--- config.mk ---
export PLATFORM = asap7
export DESIGN_NAME = writeback_stage
export DESIGN_NICKNAME = d
export VERILOG_FILES = /design/src/rtl/mips_pkg.sv /design/src/rtl/load_align.sv /design/src/rtl/writeback_stage.sv
export SDC_FILE = /design/constraint.sdc
export NUM_CORES = 1
export LEC_CHECK = 0
export BUFFER_PORTS_ARGS = -buffer_cell BUFx2_ASAP7_75t_R
export CAP_MARGIN = 25
export CORE_MARGIN = 0.75
export CORE_UTILIZATION = 57
export CORNER = TC
export CTS_CLUSTER_DIAMETER = 25
export CTS_CLUSTER_SIZE = 25
export DETAILED_ROUTE_END_ITERATION = 10
export PLACE_DENSITY = 0.95
export SYNTH_ARGS = -nofsm -noshare
export SYNTH_HDL_FRONTEND = slang
export SYNTH_HIERARCHICAL = 1
export SYNTH_MINIMUM_KEEP_SIZE = 0
export SYNTH_SLANG_ARGS = --single-unit
--- constraint.sdc ---
# times in ps, capacitances in fF
create_clock -name Clk -period 870 [get_ports Clk]
set_input_delay 43.5 -clock Clk [delete_from_list [all_inputs] [get_ports Clk]]
set_output_delay 43.5 -clock Clk [all_outputs]
set_load 2 [all_outputs]
--- src/rtl/mips_pkg.sv ---
// Shared definitions for the MIPS pipeline: load-type codes and writeback FSM states.
package mips_pkg;

    localparam int unsigned LDTYPE_W = 3;

    localparam logic [LDTYPE_W-1:0] LW  = 3'd0;
    localparam logic [LDTYPE_W-1:0] LH  = 3'd1;
    localparam logic [LDTYPE_W-1:0] LHU = 3'd2;
    localparam logic [LDTYPE_W-1:0] LB  = 3'd3;
    localparam logic [LDTYPE_W-1:0] LBU = 3'd4;

    typedef enum logic [0:0] {
        IDLE      = 1'b0,
        WAIT_LOAD = 1'b1
    } wb_state_t;

endpackage

--- src/rtl/load_align.sv ---
// Big-endian load alignment with sign/zero extension; unknown load types pass the word through.
module load_align
    import mips_pkg::*;
(
    input  logic [LDTYPE_W-1:0] ldtype,
    input  logic [1:0]          addr_lo,
    input  logic [31:0]         rdata,
    output logic [31:0]         data
);

    logic [7:0]  sel_byte;
    logic [15:0] sel_half;

    // Pick the addressed byte/half (offset 0 is the most significant lane) and extend it
    always_comb begin
        sel_byte = 8'h00;
        sel_half = 16'h0000;
        data     = rdata;

        unique case (addr_lo)
            2'd0:    sel_byte = rdata[31:24];
            2'd1:    sel_byte = rdata[23:16];
            2'd2:    sel_byte = rdata[15:8];
            default: sel_byte = rdata[7:0];
        endcase

        sel_half = addr_lo[1] ? rdata[15:0] : rdata[31:16];

        case (ldtype)
            LH:      data = {{16{sel_half[15]}}, sel_half};
            LHU:     data = {16'h0000, sel_half};
            LB:      data = {{24{sel_byte[7]}}, sel_byte};
            LBU:     data = {24'h000000, sel_byte};
            LW:      data = rdata;
            default: data = rdata;
        endcase
    end

endmodule

--- src/rtl/writeback_stage.sv ---
// Writeback stage: retires ALU results and aligned loads onto the register file write port.
module writeback_stage
    import mips_pkg::*;
#(
    parameter int unsigned RETIRE_W = 32
) (
    input  logic                Clk,
    input  logic                Rst,
    input  logic                in_valid,
    output logic                in_ready,
    input  logic                in_flush,
    input  logic [4:0]          in_rw,
    input  logic                in_regwr,
    input  logic                in_memtoreg,
    input  logic [31:0]         in_alu,
    input  logic [LDTYPE_W-1:0] in_ldtype,
    input  logic [1:0]          in_addr_lo,
    input  logic                mem_rvalid,
    input  logic [31:0]         mem_rdata,
    output logic [4:0]          RW,
    output logic [31:0]         BusW,
    output logic                RegWr,
    output logic                fwd_valid,
    output logic [4:0]          fwd_rw,
    output logic [31:0]         fwd_data,
    output logic [RETIRE_W-1:0] retired
);

    wb_state_t state;
    wb_state_t state_nxt;

    logic [4:0]          ld_rw;
    logic                ld_regwr;
    logic [LDTYPE_W-1:0] ld_type;
    logic [1:0]          ld_addr_lo;
    logic [31:0]         align_data;

    logic accept_c;
    logic alu_done_c;
    logic load_start_c;
    logic load_done_c;

    assign accept_c     = in_valid && in_ready;
    assign alu_done_c   = accept_c && !in_memtoreg;
    assign load_start_c = accept_c && in_memtoreg;
    assign load_done_c  = (state == WAIT_LOAD) && !in_flush && mem_rvalid;

    load_align u_load_align (
        .ldtype  (ld_type),
        .addr_lo (ld_addr_lo),
        .rdata   (mem_rdata),
        .data    (align_data)
    );

    // State register
    always_ff @(posedge Clk) begin
        if (Rst) state <= IDLE;
        else     state <= state_nxt;
    end

    // Next-state: a load parks the stage until data arrives or a flush abandons it
    always_comb begin
        state_nxt = state;
        unique case (state)
            IDLE:      if (load_start_c) state_nxt = WAIT_LOAD;
            WAIT_LOAD: if (in_flush || mem_rvalid) state_nxt = IDLE;
            default:   state_nxt = IDLE;
        endcase
    end

    // Handshake output: depends only on state and flush, never on in_valid
    always_comb begin
        in_ready = 1'b0;
        if (state == IDLE && !in_flush) in_ready = 1'b1;
    end

    // Latch destination and alignment context of an accepted load
    always_ff @(posedge Clk) begin
        if (Rst) begin
            ld_rw      <= '0;
            ld_regwr   <= 1'b0;
            ld_type    <= '0;
            ld_addr_lo <= '0;
        end else if (load_start_c) begin
            ld_rw      <= in_rw;
            ld_regwr   <= in_regwr;
            ld_type    <= in_ldtype;
            ld_addr_lo <= in_addr_lo;
        end
    end

    // WB register and retire counter; RW/BusW only move when a write is actually issued
    always_ff @(posedge Clk) begin
        if (Rst) begin
            RW      <= '0;
            BusW    <= '0;
            RegWr   <= 1'b0;
            retired <= '0;
        end else begin
            RegWr <= 1'b0;
            if (alu_done_c) begin
                retired <= retired + RETIRE_W'(1);
                if (in_regwr && in_rw != 5'd0) begin
                    RegWr <= 1'b1;
                    RW    <= in_rw;
                    BusW  <= in_alu;
                end
            end else if (load_done_c) begin
                retired <= retired + RETIRE_W'(1);
                if (ld_regwr && ld_rw != 5'd0) begin
                    RegWr <= 1'b1;
                    RW    <= ld_rw;
                    BusW  <= align_data;
                end
            end
        end
    end

    assign fwd_valid = RegWr;
    assign fwd_rw    = RW;
    assign fwd_data  = BusW;

endmodule

--- asap7_excerpts/config.mk ---
# Some lines of asap7/config.mk
# The design's config.mk overrides what is set with ?=.
export DONT_USE_CELLS          = *x1p*_ASAP7* *xp*_ASAP7*
export DONT_USE_CELLS          += SDF* ICG*
export IO_PLACER_H             ?= M4
export IO_PLACER_V             ?= M5
export PLACE_DENSITY ?= 0.60
export MIN_ROUTING_LAYER       ?= M2
export MIN_CLK_ROUTING_LAYER   ?= M4
export MAX_ROUTING_LAYER       ?= M7
--- asap7_excerpts/tech.lef ---
# Some lines of asap7/lef/asap7_tech_1x_201209.lef
LAYER M2
  TYPE ROUTING ;
  DIRECTION HORIZONTAL ;
  WIDTH 0.018 ;
  PITCH 0.045 0.036 ;
END M2
LAYER M3
  TYPE ROUTING ;
  DIRECTION VERTICAL ;
  PITCH 0.036 ;
  WIDTH 0.018 ;
END M3
LAYER M4
  TYPE ROUTING ;
  DIRECTION HORIZONTAL ;
  PITCH 0.048 ;
  WIDTH 0.024 ;
END M4
LAYER M5
  TYPE ROUTING ;
  DIRECTION VERTICAL ;
  PITCH 0.048 ;
  WIDTH 0.024 ;
END M5
LAYER M6
  TYPE ROUTING ;
  DIRECTION HORIZONTAL ;
  PITCH 0.064 ;
  WIDTH 0.032 ;
END M6
LAYER M7
  TYPE ROUTING ;
  DIRECTION VERTICAL ;
  PITCH 0.064 ;
  WIDTH 0.032 ;
  TYPE ROUTING ;
  DIRECTION VERTICAL ;
END M7
# Some lines of asap7/lef/asap7sc7p5t_28_R_1x_220121a.lef
SITE asap7sc7p5t
  CLASS CORE ;
  SIZE 0.054 BY 0.270 ;
END asap7sc7p5t
--- asap7_excerpts/setRC.tcl ---
# Some lines of asap7/setRC.tcl
# kohm/um and fF/um, for estimates until the routed wires are extracted.
set_layer_rc -layer M2 -resistance 4.62311E-02 -capacitance 1.84542E-01
set_layer_rc -layer M3 -resistance 3.63251E-02 -capacitance 1.53955E-01
set_layer_rc -layer M4 -resistance 2.03083E-02 -capacitance 1.89434E-01
set_layer_rc -layer M5 -resistance 1.93005E-02 -capacitance 1.71593E-01
set_layer_rc -layer M6 -resistance 1.18619E-02 -capacitance 1.76146E-01
set_layer_rc -layer M7 -resistance 1.25311E-02 -capacitance 1.47030E-01
set_wire_rc -signal -resistance 3.23151E-02 -capacitance 1.73323E-01
set_wire_rc -clock -resistance 5.13971E-02 -capacitance 1.44549E-01
--- asap7_excerpts/cells.lib ---
/* Parts of the Liberty data used for synthesis and timing (excerpt, values as in the source).
   Cells: for some kinds of gate, the type with the most instances after synthesis (run 1). Some
   cells of the worst setup path after layout (run 1) are included. Some of that path's arcs have
   their delay table, in full. All files have the units and conditions of the first. Everything else
   is left out. */
/* asap7/lib/NLDM/asap7sc7p5t_INVBUF_RVT_TT_nldm_220122.lib.gz */
library (asap7sc7p5t_INVBUF_RVT_TT_nldm_211120) {
  delay_model : table_lookup;
  capacitive_load_unit (1,ff);
  leakage_power_unit : "1pW";
  time_unit : "1ps";
  voltage_unit : "1V";
  nom_temperature : 25;
  nom_voltage : 0.7;
  operating_conditions (PVT_0P7V_25C) {
    process : 1;
    temperature : 25;
    voltage : 0.7;
  }
  lu_table_template (delay_template_7x7_x1) {
    variable_1 : input_net_transition;
    variable_2 : total_output_net_capacitance;
  }
  cell (INVx1_ASAP7_75t_R) {
    area : 0.04374;
    leakage_power () {
      value : 51.1588;
    }
    pin (Y) {
      direction : output;
      function : "!A";
      timing () {
        related_pin : "A";
        timing_sense : negative_unate;
        timing_type : combinational;
        cell_rise (delay_template_7x7_x1) {
          index_1 ("5, 10, 20, 40, 80, 160, 320");
          index_2 ("0.72, 1.44, 2.88, 5.76, 11.52, 23.04, 46.08");
          values ( \
            "6.90715, 9.84125, 15.5755, 26.9756, 49.6911, 95.0852, 185.841", \
            "8.69936, 11.6159, 17.3129, 28.738, 51.4415, 96.774, 187.526", \
            "11.5932, 15.2686, 21.1646, 32.4575, 55.0418, 100.506, 191.151", \
            "15.6899, 20.6986, 28.2361, 39.9619, 62.513, 107.798, 198.791", \
            "21.0838, 28.1233, 38.7407, 54.3196, 77.9532, 123.03, 213.516", \
            "28.5652, 38.3047, 53.061, 74.7708, 106.1, 154.007, 243.749", \
            "38.8422, 52.0426, 72.259, 102.852, 146.785, 210.057, 305.864" \
          );
        }
      }
    }
    pin (A) {
      direction : input;
      capacitance : 0.619928;
      rise_capacitance : 0.619928;
      fall_capacitance : 0.619647;
    }
  }
}
/* asap7/lib/NLDM/asap7sc7p5t_SEQ_RVT_TT_nldm_220123.lib */
library (asap7sc7p5t_SEQ_RVT_TT_nldm_220123) {
  lu_table_template (delay_template_7x7) {
    variable_1 : input_net_transition;
    variable_2 : total_output_net_capacitance;
  }
  cell (DFFHQNx1_ASAP7_75t_R) {
    area : 0.2916;
    leakage_power () {
      value : 229.737;
    }
    pin (QN) {
      direction : output;
      function : "IQN";
      timing () {
        related_pin : "CLK";
        timing_sense : non_unate;
        timing_type : rising_edge;
        cell_fall (delay_template_7x7) {
          index_1 ("5, 10, 20, 40, 80, 160, 320");
          index_2 ("0.72, 1.44, 2.88, 5.76, 11.52, 23.04, 46.08");
          values ( \
            "45.3965, 50.6291, 58.9449, 71.3712, 92.0028, 130.155, 205.035", \
            "47.1353, 52.3665, 60.6831, 73.1098, 93.7363, 131.906, 206.78", \
            "50.4067, 55.6394, 63.9543, 76.3841, 97.0178, 135.181, 210.049", \
            "56.0443, 61.2689, 69.5821, 82.014, 102.663, 140.816, 215.688", \
            "63.7522, 69.0054, 77.3232, 89.7627, 110.403, 148.556, 223.446", \
            "74.2208, 79.4393, 87.7537, 100.194, 120.85, 159.017, 233.905", \
            "88.24, 93.4425, 101.744, 114.199, 134.848, 173.039, 247.907" \
          );
        }
      }
    }
    pin (CLK) {
      direction : input;
      capacitance : 0.474736;
      rise_capacitance : 0.474467;
      fall_capacitance : 0.474736;
    }
    pin (D) {
      direction : input;
      capacitance : 0.558822;
      rise_capacitance : 0.558822;
      fall_capacitance : 0.555706;
    }
    ff (IQN,IQNN) {
      clocked_on : "CLK";
      next_state : "!D";
    }
  }
}
/* asap7/lib/NLDM/asap7sc7p5t_SIMPLE_RVT_TT_nldm_211120.lib.gz */
library (asap7sc7p5t_SIMPLE_RVT_TT_nldm_211120) {
  lu_table_template (delay_template_7x7_x1) {
    variable_1 : input_net_transition;
    variable_2 : total_output_net_capacitance;
  }
  cell (AND2x2_ASAP7_75t_R) {
    area : 0.08748;
    leakage_power () {
      value : 149.786;
    }
    pin (Y) {
      direction : output;
      function : "(A * B)";
      timing () {
        related_pin : "A";
        timing_sense : positive_unate;
        timing_type : combinational;
        cell_fall (delay_template_7x7_x1) {
          index_1 ("5, 10, 20, 40, 80, 160, 320");
          index_2 ("1.44, 2.88, 5.76, 11.52, 23.04, 46.08, 92.16");
          values ( \
            "19.9919, 23.1239, 28.4419, 38.1415, 57.0317, 94.551, 169.473", \
            "21.725, 24.9537, 30.1952, 40.002, 58.8645, 96.4032, 171.287", \
            "25.4196, 28.5315, 33.8085, 43.554, 62.4467, 99.9708, 174.893", \
            "32.0602, 35.2617, 40.5906, 50.3558, 69.2527, 106.786, 181.715", \
            "42.0096, 45.4473, 51.0381, 60.9304, 79.8153, 117.313, 192.227", \
            "56.0245, 59.8294, 65.762, 75.786, 94.7709, 132.358, 207.182", \
            "75.3548, 79.7091, 86.2756, 96.7841, 115.751, 153.2, 228.1" \
          );
        }
      }
    }
    pin (A) {
      direction : input;
      capacitance : 0.483326;
      rise_capacitance : 0.483326;
      fall_capacitance : 0.470103;
    }
    pin (B) {
      direction : input;
      capacitance : 0.526322;
      rise_capacitance : 0.526025;
      fall_capacitance : 0.526322;
    }
  }
}
== Yosys cells after proc, flatten, opt, wreduce, memory -nomap -nowiden ==
Index checks and enable logic that the tools add are counted.
Widths: inputs -> output; s select.

* Bits in registers: 82
* Bits in latches: 0
* Bits in writable memories: 0
* ROM bits: 0
* Output and inout bits: 109
* Logic and storage cells: 56
* Memories kept: 0

* Add/subtract/negate cells: 1
* Multiply operators: 0
* Divide/modulo/power cells: 0
* Magnitude comparators: 0
* Eq/ne operators: 7
* Shifts and indexed selects: 0
* Multiplexer cells: 21
* Bitwise operators: 1
* Reductions and logical operators: 17

{| class="wikitable"
|+ Operator list
! cell !! number
|-
| $mux 32 || 6
|-
| $pmux 32 s4 || 1
|-
| $add 32x1->32 const B || 1
|-
| $pmux 8 s3 || 1
|-
| $mux 5 || 4
|-
| $mux 16 || 1
|-
| $reduce_bool 5->1 || 2
|-
| $logic_and 1x1->1 || 8
|-
| $mux 1 || 7
|-
| $eq 3x2->1 const B || 2
|-
| $reduce_bool 2->1 || 2
|-
| $eq 3x1->1 const B || 1
|-
| $eq 3x3->1 const B || 1
|-
| $reduce_and 3->1 || 1
|-
| $eq 2x1->1 const B || 1
|-
| $eq 2x2->1 const B || 1
|-
| $logic_not 1->1 || 2
|-
| $logic_not 2->1 || 1
|-
| $ne 2x1->1 const B || 1
|-
| $pmux 1 s2 || 1
|-
| $logic_or 1x1->1 || 1
|-
| $not 1->1 || 1
|}

== Depth between registers and ports, before layout ==
Gate-level depths: netlist (run 1).

* Word-level depth: 7
* Depth in mapped cells: 11
* Depth with buffers taken out: 8

== Cells and area by module ==
The synthesis (run 1) kept the hierarchy.

{| class="wikitable"
|+ Modules (own cells, without submodules)
! module !! times used !! cells an instance !! area each (um^2) !! sequential area each (um^2)
|-
| writeback_stage || 1 || 541 || 62.971 || 23.911
|-
| load_align || 1 || 107 || 11.474 || 0.000
|}

== Least setup slack after synthesis (run 1) ==
OpenSTA, ideal clock, no wires.

* Path type: register to register
* Start point: reg retired[1]
* End point: reg retired[31]
* Setup time: 20.2 ps
* Arrival time: 285.2 ps
* Required time: 849.8 ps
* Setup slack: 564.6 ps
* Cell stages (with the launch flop): 8
* Path buffers: 1
* Path through: DFFHQNx1 > OR4x1 > OR4x1 > AO21x1 > BUFx2 > OR4x1 > OAI21x1 > AND3x2

* Word-level cells in the longest chain between the ends: 3

{| class="wikitable"
|+ Ends and longest elaborated chain
! element !! line !! RTL
|-
| start, declared || writeback_stage.sv:26 || <nowiki>output logic [RETIRE_W-1:0] retired</nowiki>
|-
| start signal, assigned || writeback_stage.sv:102 || <nowiki>retired <= retired + RETIRE_W'(1);</nowiki>
|-
| start signal, assigned || writeback_stage.sv:109 || <nowiki>retired <= retired + RETIRE_W'(1);</nowiki>
|-
| $add 32x1->32 * || writeback_stage.sv:102, writeback_stage.sv:109 ||
|-
| $mux 32 || writeback_stage.sv:108 || <nowiki>end else if (load_done_c) begin</nowiki>
|-
| $mux 32 * || writeback_stage.sv:101 || <nowiki>if (alu_done_c) begin</nowiki>
|}

Mark *: on every way between the ends. The rest lies on a longest branch, timed or not. The select of a mux whose other input is x is not followed.
A chain may end at the register's enable or synchronous reset.

== Worst setup path in the final report (run 1) ==
* Start point: reg ld_addr_lo[1]
* End point: reg BusW[17]

* Word-level cells in the longest chain between the ends: 6
* Elaborated cells on any way between the ends: 9
* Those cells by class: eq/ne: 2; mux: 6; reduce/logical: 1

{| class="wikitable"
|+ Ends and longest elaborated chain
! element !! line !! RTL
|-
| start, declared || writeback_stage.sv:35 || <nowiki>logic [1:0] ld_addr_lo;</nowiki>
|-
| start signal, assigned || writeback_stage.sv:88 || <nowiki>ld_addr_lo <= in_addr_lo;</nowiki>
|-
| $eq 2x2->1, or another cell as far along || load_align.sv:20 || <nowiki>unique case (addr_lo)</nowiki>
|-
| $pmux 8 s3 || load_align.sv:20 ||
|-
| $pmux 32 s4 * || load_align.sv:29 || <nowiki>case (ldtype)</nowiki>
|-
| net align_data[17] || writeback_stage.sv:36 || <nowiki>logic [31:0] align_data;</nowiki>
|-
| $mux 32 * || writeback_stage.sv:110 || <nowiki>if (ld_regwr && ld_rw != 5'd0) begin</nowiki>
|-
| $mux 32 * || writeback_stage.sv:108 ||
|-
| $mux 32 * || writeback_stage.sv:101 ||
|-
| end signal, assigned || writeback_stage.sv:106 || <nowiki>BusW <= in_alu;</nowiki>
|-
| end signal, assigned || writeback_stage.sv:113 || <nowiki>BusW <= align_data;</nowiki>
|-
| end, declared || writeback_stage.sv:21 || <nowiki>output logic [31:0] BusW,</nowiki>
|}

The timed path passes the listed nets; every way through them passes the cells marked *. The select of a mux whose other input is x is not followed.

== Use of the excerpt's cells after synthesis (run 1) ==
{| class="wikitable"
|+ Instances and area
! cell type !! number !! total area (um^2)
|-
| INVx1 || 84 || 3.674
|-
| DFFHQNx1 || 82 || 23.911
|-
| AND2x2 || 71 || 6.211
|-
| types not in the excerpt (32) || 411 || 40.649
|-
| all cells || 648 || 74.445
|}

== Worst setup path after layout (run 1), arc by arc ==
Extracted parasitics: loads include the wires, and delays are computed at the effective capacitance, not at the whole load.

* Path type: register to register
* Clock arrival at the launching flip-flop: 64.7 ps

{| class="wikitable"
|+ Arc by arc
! cell type !! timing arc !! edge in and out !! input wire delay (ps) !! input transition (ps) !! load (fF) !! cell delay (ps) !! output arrival (ps)
|-
| DFFHQNx1 || CLK to QN || rise to fall || 0.0 || 26.2 || 0.66 || 51.7 || 116.4
|-
| INVx1 || A to Y || fall to rise || 0.0 || 17.8 || 17.12 || 74.2 || 190.7
|-
| INVx2 || A to Y || rise to fall || 4.5 || 162.2 || 11.11 || 60.7 || 255.8
|-
| AO211x2 || C to Y || fall to fall || 1.9 || 77.4 || 2.02 || 39.8 || 297.6
|-
| AO32x1 || A2 to Y || fall to fall || 0.1 || 14.4 || 11.35 || 66.3 || 363.9
|-
| AO21x2 || B to Y || fall to fall || 3.4 || 88.2 || 0.91 || 41.1 || 408.4
|-
| AND2x2 || A to Y || fall to fall || 0.1 || 11.8 || 0.66 || 20.6 || 429.1
|-
| OR3x1 || C to Y || fall to fall || 0.0 || 10.7 || 0.58 || 28.5 || 457.7
|-
| OA211x2 || B to Y || fall to fall || 0.0 || 15.0 || 0.63 || 36.2 || 493.9
|}

* Arrival time: 494.0 ps
* Required time: 927.9 ps
* Setup slack: 433.9 ps

==> out/metrics.yaml, run 1 <==
status:
  status: "complete, no violations"
critical_path:
  critPathBufInv: 2
  startpoint_type: "flop"
  path_max_fanout: 23
  path_cells: "INVx1 > INVx2 > AO211x2 > AO32x1 > AO21x2 > AND2x2 > OR3x1 > OA211x2"
  worst_path_largest_cell_delay_ps: 74
  r2r_cells: 8
  worstSetupPathType: "reg2reg"
  required_ps: 928
  crit_family: "compound AO/OA/AOI/OAI gates"
  slowest_stage: "INVx1"
  cp.depth: 8
  end_kind: "flop"
  worst-r2r-setup-slack_ps: 434
  crit_arrival_ps: 494
placement:
  numPlacedInstances: 842
  hpwl_mm: 1.29
  place_area_um2: 84.3
  gp_congestion: 0.573
  io_buffers: 189
clock_tree:
  cts_tree: "built"
  cts-htree-levels: 3
  cts_sinks: 82
  clockBufferDepth: 2
  ctsHoldBuffers: 1
  cts_buffers: 9
  insertion_delay_ps: 65
  cts-resized-gates: 0
  cts_setup_buffers: 0
  cts.clk_slew.worst_paths_ps: 26
  cts_root_buffer: "BUFx4"
logic_synthesis:
  ys_seq_area_share_pct: 32.1
  ys_ff_latch: 82
  synth_area_um2: 74.4
  synthArstFlopShare_pct: 0
  syn_nets: 729
  yosys_most_used_dff: "DFFHQNx1"
  avgSynthCellArea_um2: 0.115
  syn-instance-count: 648
  yosysWarnings: 33
  yosys.cell_types.count: 35
worst_hold_path:
  min-delay-path-class: "in2reg"
  holdPathStages: 3
sta:
  fmax_mhz: 2290
  fin_setup_tns_ps: 0
  layout_worst_path_cycle_share_pct: 50.1
  drv_slew: 0
  finalHoldViolCount: 0
  relSlewSlack_pct: 20.4
  period_needed_ps: 436
  setup_viol: 0
  finClkSkew_ps: 4.72
  rsz0062_at_grt: "no"
  worstMarginPinSlew_ps: 255
layout:
  layoutNonFillerInstCount: 859
  syn_to_final_growth_pct: 16.0
  antenna_cells: 0
  multi_input_area_um2: 40.1
  n_fill_cell: 657
  final-seq-area_um2: 23.9
  drive_gt1_share_pct: 50.6
  final_nets: 851
  design_area_um2: 86.4
  fin_util_pct: 66.8
route:
  drtIter0Drc: 209
  via_per_inst: 7.37
  wl_mm: 1.68
  wl_m2_um: 559
  wl_per_cell_um: 1.96
  wl_m4_um: 202
  drtAntennaViolNets: 0
  wl_m3_um: 810
  vias: 6327
  dr.pass1.iters: 4
  drc: 0
floorplanning:
  std_cell_rows: 42
  die_h_um: 12.9
  die_x_um: 12.9
  core_area_um2: 129
  fp.dieArea_um2: 167
  io_pins: 190
  start_util_pct: 57.6
global_routing:
  globalRouteOverflowTotal: 0
  track_usage_pct: 12.1
  grt_max_degree: 81
  grt_pass1_wl_mm: 2.62
  grt_pass1_vias: 5878
power:
  p_leak_nw: 85.6
  total_power_mw: 0.248
  peakVddDrop_mv: 1.15
  powerDensity_nw_per_um2: 2870
flow_run:
  maxCapViolations: 0
[cells in the mapped netlist (3+ instances only)]
cell type	instances	share of area, %
AND2x2	71	8.3
AND3x1	52	6.1
AND3x2	7	0.96
AO21x1	33	3.9
AO21x2	11	1.5
AO221x1	7	1.4
AO222x2	7	1.6
AO32x1	3	0.47
BUFx2	71	7.0
BUFx3	3	0.35
BUFx6f	6	1.2
DFFHQNx1	82	32
INVx1	84	4.9
NAND2x1	16	1.9
NOR2x1	3	0.35
OA211x2	50	7.8
OA21x2	10	1.4
OAI21x1	18	2.8
OR2x2	7	0.82
OR3x1	67	7.9
OR4x1	12	1.6
XNOR2x2	9	1.9
[routing by layer]
| metal | GRT usage (%) | share of wire (%) | vias to the layer above |
|---|---|---|---|
| M1 | - | - | 2427 |
| M6 | 0 | 0 | 0 |
| M2 | 25.9 | 33 | 3179 |
| M5 | 5.56 | 6.4 | 0 |
| M4 | 3.36 | 12 | 147 |
| M3 | 24.2 | 48 | 574 |
| M7 | 0 | 0 | - |
[registers in the layout, indices dropped and copies added (netlist names)]
name,flops
BusW,32
retired,32
RW,5
ld_rw,5
ld_type,3
ld_addr_lo,2
RegWr,1
ld_regwr,1
state,1
[cell families after synthesis]
family          Yosys count  synth area share (%)
compound gates          145                  22.3
xor+xnor                 12                  2.62
buf+inv                 168                  14.1
flops                    82                  32.1
simple gates            241                  28.9
[final timing paths]
path / end / start
setup / recovery: BusW[17] / ld_addr_lo[1]
hold / removal: state / mem_rvalid
setup reg to reg: BusW[17] / ld_addr_lo[1]
hold reg to reg: retired[5] / retired[5]
[through the flow]
step                      setup slack [ps]  hold WS [ps]
after floorplan                        565          38.2
after global placement                 428          64.0
after detailed placement               419          64.3
after CTS                              445          4.35
after global routing                   425          3.63
final                                  434          6.75
[where the power goes]
part / total [mW] / switching [mW] / internal [mW]
clock network: 0.0787 / 0.0385 / 0.0403
logic: 0.0531 / 0.0244 / 0.0286
registers: 0.116 / 0.00123 / 0.114
[cell type report]
cell class                 instances  area share, %
tap                               84           2.84
inverter                          87           4.52
clock buffer                      14           2.11
timing repair buffer             192           16.2
multi-input combinational        398           46.4
clock inverter                     2          0.203
sequential                        82           27.7
[worst reg2reg max path, delay by kind of cell, from the launching register on]
family / cells / stage delay [ps]
compound gates: 4 / 189
buf+inv: 2 / 139
flops: 1 / 52
simple gates: 2 / 49
[placed cells by master, fill, tap and decap left out, types with 3 or more instances in the layout]
cell      count
INVx2         3
INVx1        83
XNOR2x2       9
NAND2x1      16
OAI21x1      18
AND3x1       52
AO21x2       11
AO32x1        3
BUFx2       192
AND2x2       71
BUFx4         9
AO221x1       7
AO222x2       7
NOR2x1        3
OA21x2       10
AND3x2        7
OR2x2         7
OR4x1        12
OA211x2      50
OR3x1        67
DFFHQNx1     82
AO21x1       33
Note: power is estimated with default switching activity, not from simulation.
==> inputs of run 2 (changes only) <==
Settings changed: CORE_UTILIZATION 57 to 53, PLACE_DENSITY 0.95 to 0.9.
Clock period 870 ps to 430 ps, I/O delays scaled along.
==> run 2 against run 1 <==
Effect of this change: utilization is 2.2 points lower; critical path type unchanged; clock power grew 140%; largest power group unchanged; critical path depth unchanged; worst setup slack lost 350 ps; clock skew is 0.50 ps higher; fmax is 26% higher; cell count grew 3.0%; global-route usage fell by 0.29 points; count of clock-buffer cells in the layout unchanged; sequential share of layout area decreased by 0.73 points; sequential power is 100% higher; register-to-register slack lost 350 ps.
==> out/metrics.yaml, run 2 (synthesized netlist as in run 1, its figures left out) <==
floorplanning:
  fp.dieArea_um2: 178  # +6.7%
  core_area_um2: 137  # +6.3%
  die_x_um: 13.4  # +3.3%
  std_cell_rows: 43  # +2.4%
  die_h_um: 13.4  # +3.3%
  start_util_pct: 54.2  # -3.4 points
  io_pins: 190  # unchanged
route:
  drtIter0Drc: 175  # -16%
  via_per_inst: 7.26  # -1.4%
  drc: 0  # unchanged
  wl_per_cell_um: 1.98  # +1.2%
  wl_mm: 1.75  # +4.2%
  wl_m2_um: 594  # +6.3%
  wl_m3_um: 825  # +1.9%
  wl_m4_um: 192  # -5.0%
  drtAntennaViolNets: 0  # unchanged
  dr.pass1.iters: 4  # unchanged
  vias: 6424  # +1.5%
sta:
  fmax_mhz: 2890  # +26%
  finClkSkew_ps: 5.22  # +0.498 ps
  rsz0062_at_grt: "no"
  layout_worst_path_cycle_share_pct: 80.6  # +30 points
  setup_viol: 0  # unchanged
  relSlewSlack_pct: 19.6  # -0.80 points
  fin_setup_tns_ps: 0  # unchanged
  period_needed_ps: 347  # -89.6 ps
  finalHoldViolCount: 0  # unchanged
  drv_slew: 0  # unchanged
  worstMarginPinSlew_ps: 257  # +2.55 ps
layout:
  reg_top3: "BusW x32, retired x32"
  antenna_cells: 0  # unchanged
  syn_to_final_growth_pct: 19.1
  final_nets: 875  # +2.8%
  layoutNonFillerInstCount: 885  # +3.0%
  drive_gt1_share_pct: 52.1  # +1.5 points
  final_common_cell: "BUFx2"
  final_cell_mix: "209 x BUFx2, 83 x INVx1, 82 x DFFHQNx1"
critical_path:
  worst-r2r-setup-slack_ps: 83  # -350 ps
  end_kind: "flop"
  crit_arrival_ps: 406  # -88 ps
  required_ps: 489  # -438 ps
  path_max_fanout: 16  # -30%
  startpoint_type: "flop"
  worstSetupPathType: "reg2reg"
status:
  status: "complete, no violations"
power:
  peakVddDrop_mv: 3.23  # +180%
  switching_share_pct: 25.9  # -0.035 points
  clkPwrFrac_pct: 35.6  # +3.8 points
  internal_power_mw: 0.397  # +120%
  net-switching-power_mw: 0.138  # +120%
  powerDensity_nw_per_um2: 6030  # +110%
  pwr-share-comb_pct: 20.7  # -0.7 points
  p_seq_share_pct: 43.7  # -3.1 points
  p_leak_nw: 88.5  # +3.4%
clock_tree:
  cts_root_buffer: "BUFx4"
  clockBufferDepth: 2  # unchanged
  cts.clk_slew.worst_paths_ps: 28  # +2 ps
  cts-htree-levels: 3  # unchanged
  cts_sinks: 82  # unchanged
  insertion_delay_ps: 66  # about the same
  cts_tree: "built"
  cts_buffers: 9  # unchanged
  cts_setup_buffers: 0  # unchanged
placement:
  hpwl_mm: 1.33  # +2.6%
  numPlacedInstances: 849  # +0.83%
  gp_congestion: 0.584  # +2.0%
  io_buffers: 189  # unchanged
flow_run:
  maxCapViolations: 0  # unchanged
global_routing:
  track_usage_pct: 11.8  # -0.29 points
  grt_pass1_wl_mm: 2.74  # +4.6%
  globalRouteOverflowTotal: 0  # unchanged
  grt_max_degree: 81  # unchanged
  grt_pass1_vias: 6024  # +2.5%
worst_hold_path:
  min-delay-path-class: "in2reg"
## run 2: changes by cell type in the layout (fill, tap and decap cells not counted), sizes merged
| cell | before | now |
|---|---|---|
| BUF | 206 | 230 |
## run 2: area by class of cell
| cell class | instances | area (µm²) |
|---|---|---|
| clock buffer | 14 | 2.23 |
| tap | 86 | 2.51 |
| timing repair buffer | 216 | 15.8 |
| sequential | 82 | 23.9 |
| fill | 740 | 48.6 |
| multi-input combinational | 398 | 40.1 |
| inverter | 87 | 3.91 |
| clock inverter | 2 | 0.219 |
## run 2: metrics by stage
stage | setup WS, ps | total power, mW | area [µm²] | hold WS (ps) | utilization [%]
finish | 83.5 | 0.535 | 88.7 | 4.02 | 64.6
global route | 78.3 | 0.547 | 88.7 | 0.0414 | 64.6
CTS | 88.9 | 0.535 | 88.6 | 0.235 | 64.5
detailed placement | 95.4 | 0.351 | 84.8 | 42.9 | 61.8
global placement | 104 | 0.349 | 84.8 | 44.0 | 61.8
floorplan | 125 | 0.329 | 74.4 | 16.2 | -
## run 2: what timing repair did
item	CTS	global route
endpoints found under the hold margin	13	1
endpoints found under the setup margin	0	0
gates resized for setup	0	0
hold buffers	19	1
## run 2: worst max-delay path: stages (launching register included)
cell	delay [ps]
DFFHQNx1	53
INVx1	46
INVx5	17
AND3x2	25
AO32x1	68
AO21x2	40
AND2x2	20
OR3x1	29
OA211x2	36
## run 2: routing by layer
metal / share of wire (%) / vias to the layer above / GRT usage [%]
M7: 0 / - / 0
M6: 0 / 0 / 0
M5: 7.9 / 0 / 6.46
M4: 11 / 141 / 2.95
M3: 47 / 531 / 23.0
M2: 34 / 3279 / 25.4
M1: - / 2473 / -
## run 2: path summary, 6_finish.rpt
path                              endpoint        from  depth (start not counted)
worst max-delay path              BusW[20]  ld_type[2]                          8
worst min-delay path              ld_rw[1]    in_rw[1]                          3
worst max register to register    BusW[20]  ld_type[2]                          8
worst min register to register  retired[5]  retired[5]                          2
## run 2: power groups by stage
stage               combinational [mW]  clock, mW  sequential, mW
floorplan                       0.0850          0           0.244
global placement                 0.106          0           0.244
detailed placement               0.107          0           0.244
CTS                              0.110      0.191           0.234
global route                     0.115      0.197           0.234
finish                           0.111      0.191           0.234
==> inputs of run 3 (changes only) <==
Settings changed: ABC_AREA from default to 1, CORE_UTILIZATION 53 to 50, PLACE_DENSITY 0.9 to 0.87.
Clock period 430 ps to 280 ps, I/O delays scaled along.
==> run 3 against run 2 <==
Effect of this change: clock skew fell by 0.82 ps; synthesized area rose by 26%; design area increased by 27%; worst hold slack lost 2.1 ps; critical path type unchanged.
==> out/metrics.yaml, run 3 <==
critical_path:
  path_max_fanout: 10  # -6
  path_cells: "INVx2 > INVx3 > NAND3x1 > NAND2x1 > NOR2x2 > BUFx6f > AOI21x1 > NAND2x1 > AO21x1 > AOI21x1 > NOR2x1"
  crit_arrival_ps: 329  # -77 ps
  worstSetupPathType: "reg2reg"
  rr_startpoint: "ld_type[0]"
  slowest_stage: "DFFHQNx1"
  worst_path_largest_cell_delay_ps: 56  # -12 ps
  end_kind: "flop"
  cp-startpoint: "ld_type[0]"
  crit_end: "BusW[3]"
  startpoint_type: "flop"
  required_ps: 334  # -156 ps
  rr_endpoint: "BusW[3]"
  r2r_cells: 11  # +3
  worst-r2r-setup-slack_ps: 4  # -79 ps
clock_tree:
  cts_tree: "built"
  cts.clk_slew.worst_paths_ps: 27  # -2 ps
  cts_sinks: 82  # unchanged
  cts_buffers: 9  # unchanged
  insertion_delay_ps: 66  # about the same
  cts_root_buffer: "BUFx4"
  clockBufferDepth: 2  # unchanged
  cts-htree-levels: 3  # unchanged
route:
  wl_per_cell_um: 1.74  # -12%
  drtIter0Drc: 125  # -29%
  dr.pass1.iters: 4  # unchanged
  wl_m3_um: 957  # +16%
  wl_m4_um: 196  # +2.1%
  drtAntennaViolNets: 0  # unchanged
  wl_m2_um: 727  # +22%
  drc: 0  # unchanged
  wl_mm: 1.98  # +13%
  vias: 7339  # +14%
  via_per_inst: 6.47  # -11%
sta:
  period_needed_ps: 276  # -70.7 ps
  fmax_mhz: 3630  # +26%
  setup_viol: 0  # unchanged
  relSlewSlack_pct: 68.3  # +49 points
  worstMarginPinSlew_ps: 102  # -156 ps
  finClkSkew_ps: 4.40  # -0.821 ps
  drv_slew: 0  # unchanged
  layout_worst_path_cycle_share_pct: 98.5  # +18 points
  hold_ws_ps: 1.96  # -2.06 ps
  finalHoldViolCount: 0  # unchanged
  rsz0062_at_grt: "yes"
floorplanning:
  die_x_um: 15.2  # +14%
  core_area_um2: 184  # +34%
  die_h_um: 15.2  # +14%
  fp.dieArea_um2: 231  # +29%
  io_pins: 190  # unchanged
  start_util_pct: 50.8  # -3.4 points
  std_cell_rows: 50  # +16%
logic_synthesis:
  avgSynthCellArea_um2: 0.112  # -2.5%
  synthTopCellsByCount: "126 x NOR2x1, 111 x INVx1, 82 x DFFHQNx1, 80 x OAI21x1, 72 x NAND2x1"
  syn_nets: 917  # +26%
  yosys.area.top_type: "DFFHQNx1"
  synth.top_cell.area_share_pct: 25.5  # -6.6 points
  syn-instance-count: 836  # +29%
  yosys.cell_types.count: 29  # -17%
  yosysWarnings: 33  # unchanged
  synthArstFlopShare_pct: 0  # unchanged
  yosys_most_used_dff: "DFFHQNx1"
  ys_seq_area_share_pct: 25.5  # -6.6 points
  synth.area.top_cells: "DFFHQNx1 26%, NOR2x1 12%, OAI21x1 10%"
  synth_area_um2: 93.6  # +26%
  synth.most_common_cell: "NOR2x1"
  ys_ff_latch: 82  # unchanged
global_routing:
  globalRouteOverflowTotal: 0  # unchanged
  grt_max_degree: 38  # -53%
  grt_pass1_wl_mm: 3.12  # +14%
  grt_pass1_vias: 6855  # +14%
  track_usage_pct: 10.5  # -1.3 points
layout:
  syn_to_final_growth_pct: 20.0
  antenna_cells: 0  # unchanged
  layoutNonFillerInstCount: 1135  # +28%
  final_nets: 1112  # +27%
  drive_gt1_share_pct: 38.7  # -13 points
  fin_util_pct: 60.9  # -3.7 points
  final_common_cell: "BUFx2"
  n_fill_cell: 977  # +32%
  reg_top3: "BusW x32, retired x32"
  final_cell_mix: "229 x BUFx2, 125 x NOR2x1, 106 x INVx1"
power:
  powerDensity_nw_per_um2: 7390  # +22%
  total_power_mw: 0.830  # +55%
  p_leak_nw: 108  # +22%
  peakVddDrop_mv: 3.95  # +22%
worst_hold_path:
  holdPathStages: 5  # +2
  min-delay-path-class: "in2reg"
placement:
  io_buffers: 189  # unchanged
  hpwl_mm: 1.54  # +16%
  numPlacedInstances: 1073  # +26%
  gp_congestion: 0.610  # +4.5%
status:
  status: "complete, no violations"
flow_run:
  maxCapViolations: 0  # unchanged
==> run 3: changes by cell type after synthesis, sizes merged, moves of 13 or more <==
cell | before | now
AOI21 | 1 | 63
NAND2 | 16 | 76
NOR2 | 3 | 139
AND3 | 59 | 15
OA211 | 50 | 3
INV | 87 | 120
NOR3 | 0 | 18
AO21 | 44 | 62
OR3 | 67 | 4
OR4 | 13 | 0
OAI21 | 18 | 80
==> run 3: kinds of logic (layout without fill, tap and decap cells) <==
group                  Yosys count  in the layout  synth area share, %
buffers and inverters          198            397                 13.5
and+or+nand+nor                327            327                 34.6
AOI/OAI and AO/OA              229            229                 26.4
DFF                             82             82                 25.5
==> run 3: repair_timing <==
item                                    CTS  global route
endpoints found under the hold margin    26             1
hold buffers                             38             1
setup buffers                             0             7
gates resized for setup                   0            11
endpoints found under the setup margin    0            36
==> run 3: power breakdown <==
part	internal, mW	switching, mW
logic	0.0992	0.121
clock network	0.122	0.126
registers	0.356	0.00417
total	0.578	0.252
==> run 3: worst min path at each step <==
stage | to | startpoint
2_1_floorplan | ld_addr_lo[1] | in_addr_lo[1]
3_3_place_gp | ld_addr_lo[0] | in_addr_lo[0]
3_5_place_dp | ld_type[2] | in_ldtype[2]
4_1_cts | BusW[25] | in_alu[25]
5_1_grt | BusW[14] | in_alu[14]
6_report | BusW[5] | in_alu[5]
==> run 3: area by class of cell <==
| type | count | area (µm²) | area share, % |
|---|---|---|---|
| sequential | 82 | 23.9 | 21.3 |
| timing repair buffer | 261 | 20.6 | 18.3 |
| multi-input combinational | 556 | 57.2 | 50.9 |
| clock inverter | 2 | 0.190 | 0.169 |
| timing repair inverter | 1 | 0.0875 | 0.0779 |
| tap | 100 | 2.92 | 2.60 |
| clock buffer | 13 | 1.75 | 1.56 |
| inverter | 120 | 5.69 | 5.06 |
==> run 3: worst max-delay path: cells and delay by family, from the launching register on <==
kind            cells  cell delay, ps
flops               1              56
buf+inv             3              71
simple gates        5              87
compound gates      3              46
==> run 3: layer usage <==
layer	vias to the layer above	part of all wire [%]	GRT usage, %
M3	439	48	20.8
M6	0	0	0
M1	2982	-	-
M4	127	9.9	3.31
M7	-	0	0
M5	0	4.8	3.77
M2	3791	37	23.3
==> run 3: stage by stage <==
step / cell area (µm²) / setup TNS (ps) / setup WS [ps]
after floorplan: 93.7 / -31.3 / -3.60
after global placement: 106 / 0 / 7.98
after detailed placement: 106 / 0 / 4.83
after CTS: 111 / 0 / 3.81
after global routing: 112 / -42.0 / -5.11
final: 112 / 0 / 4.21
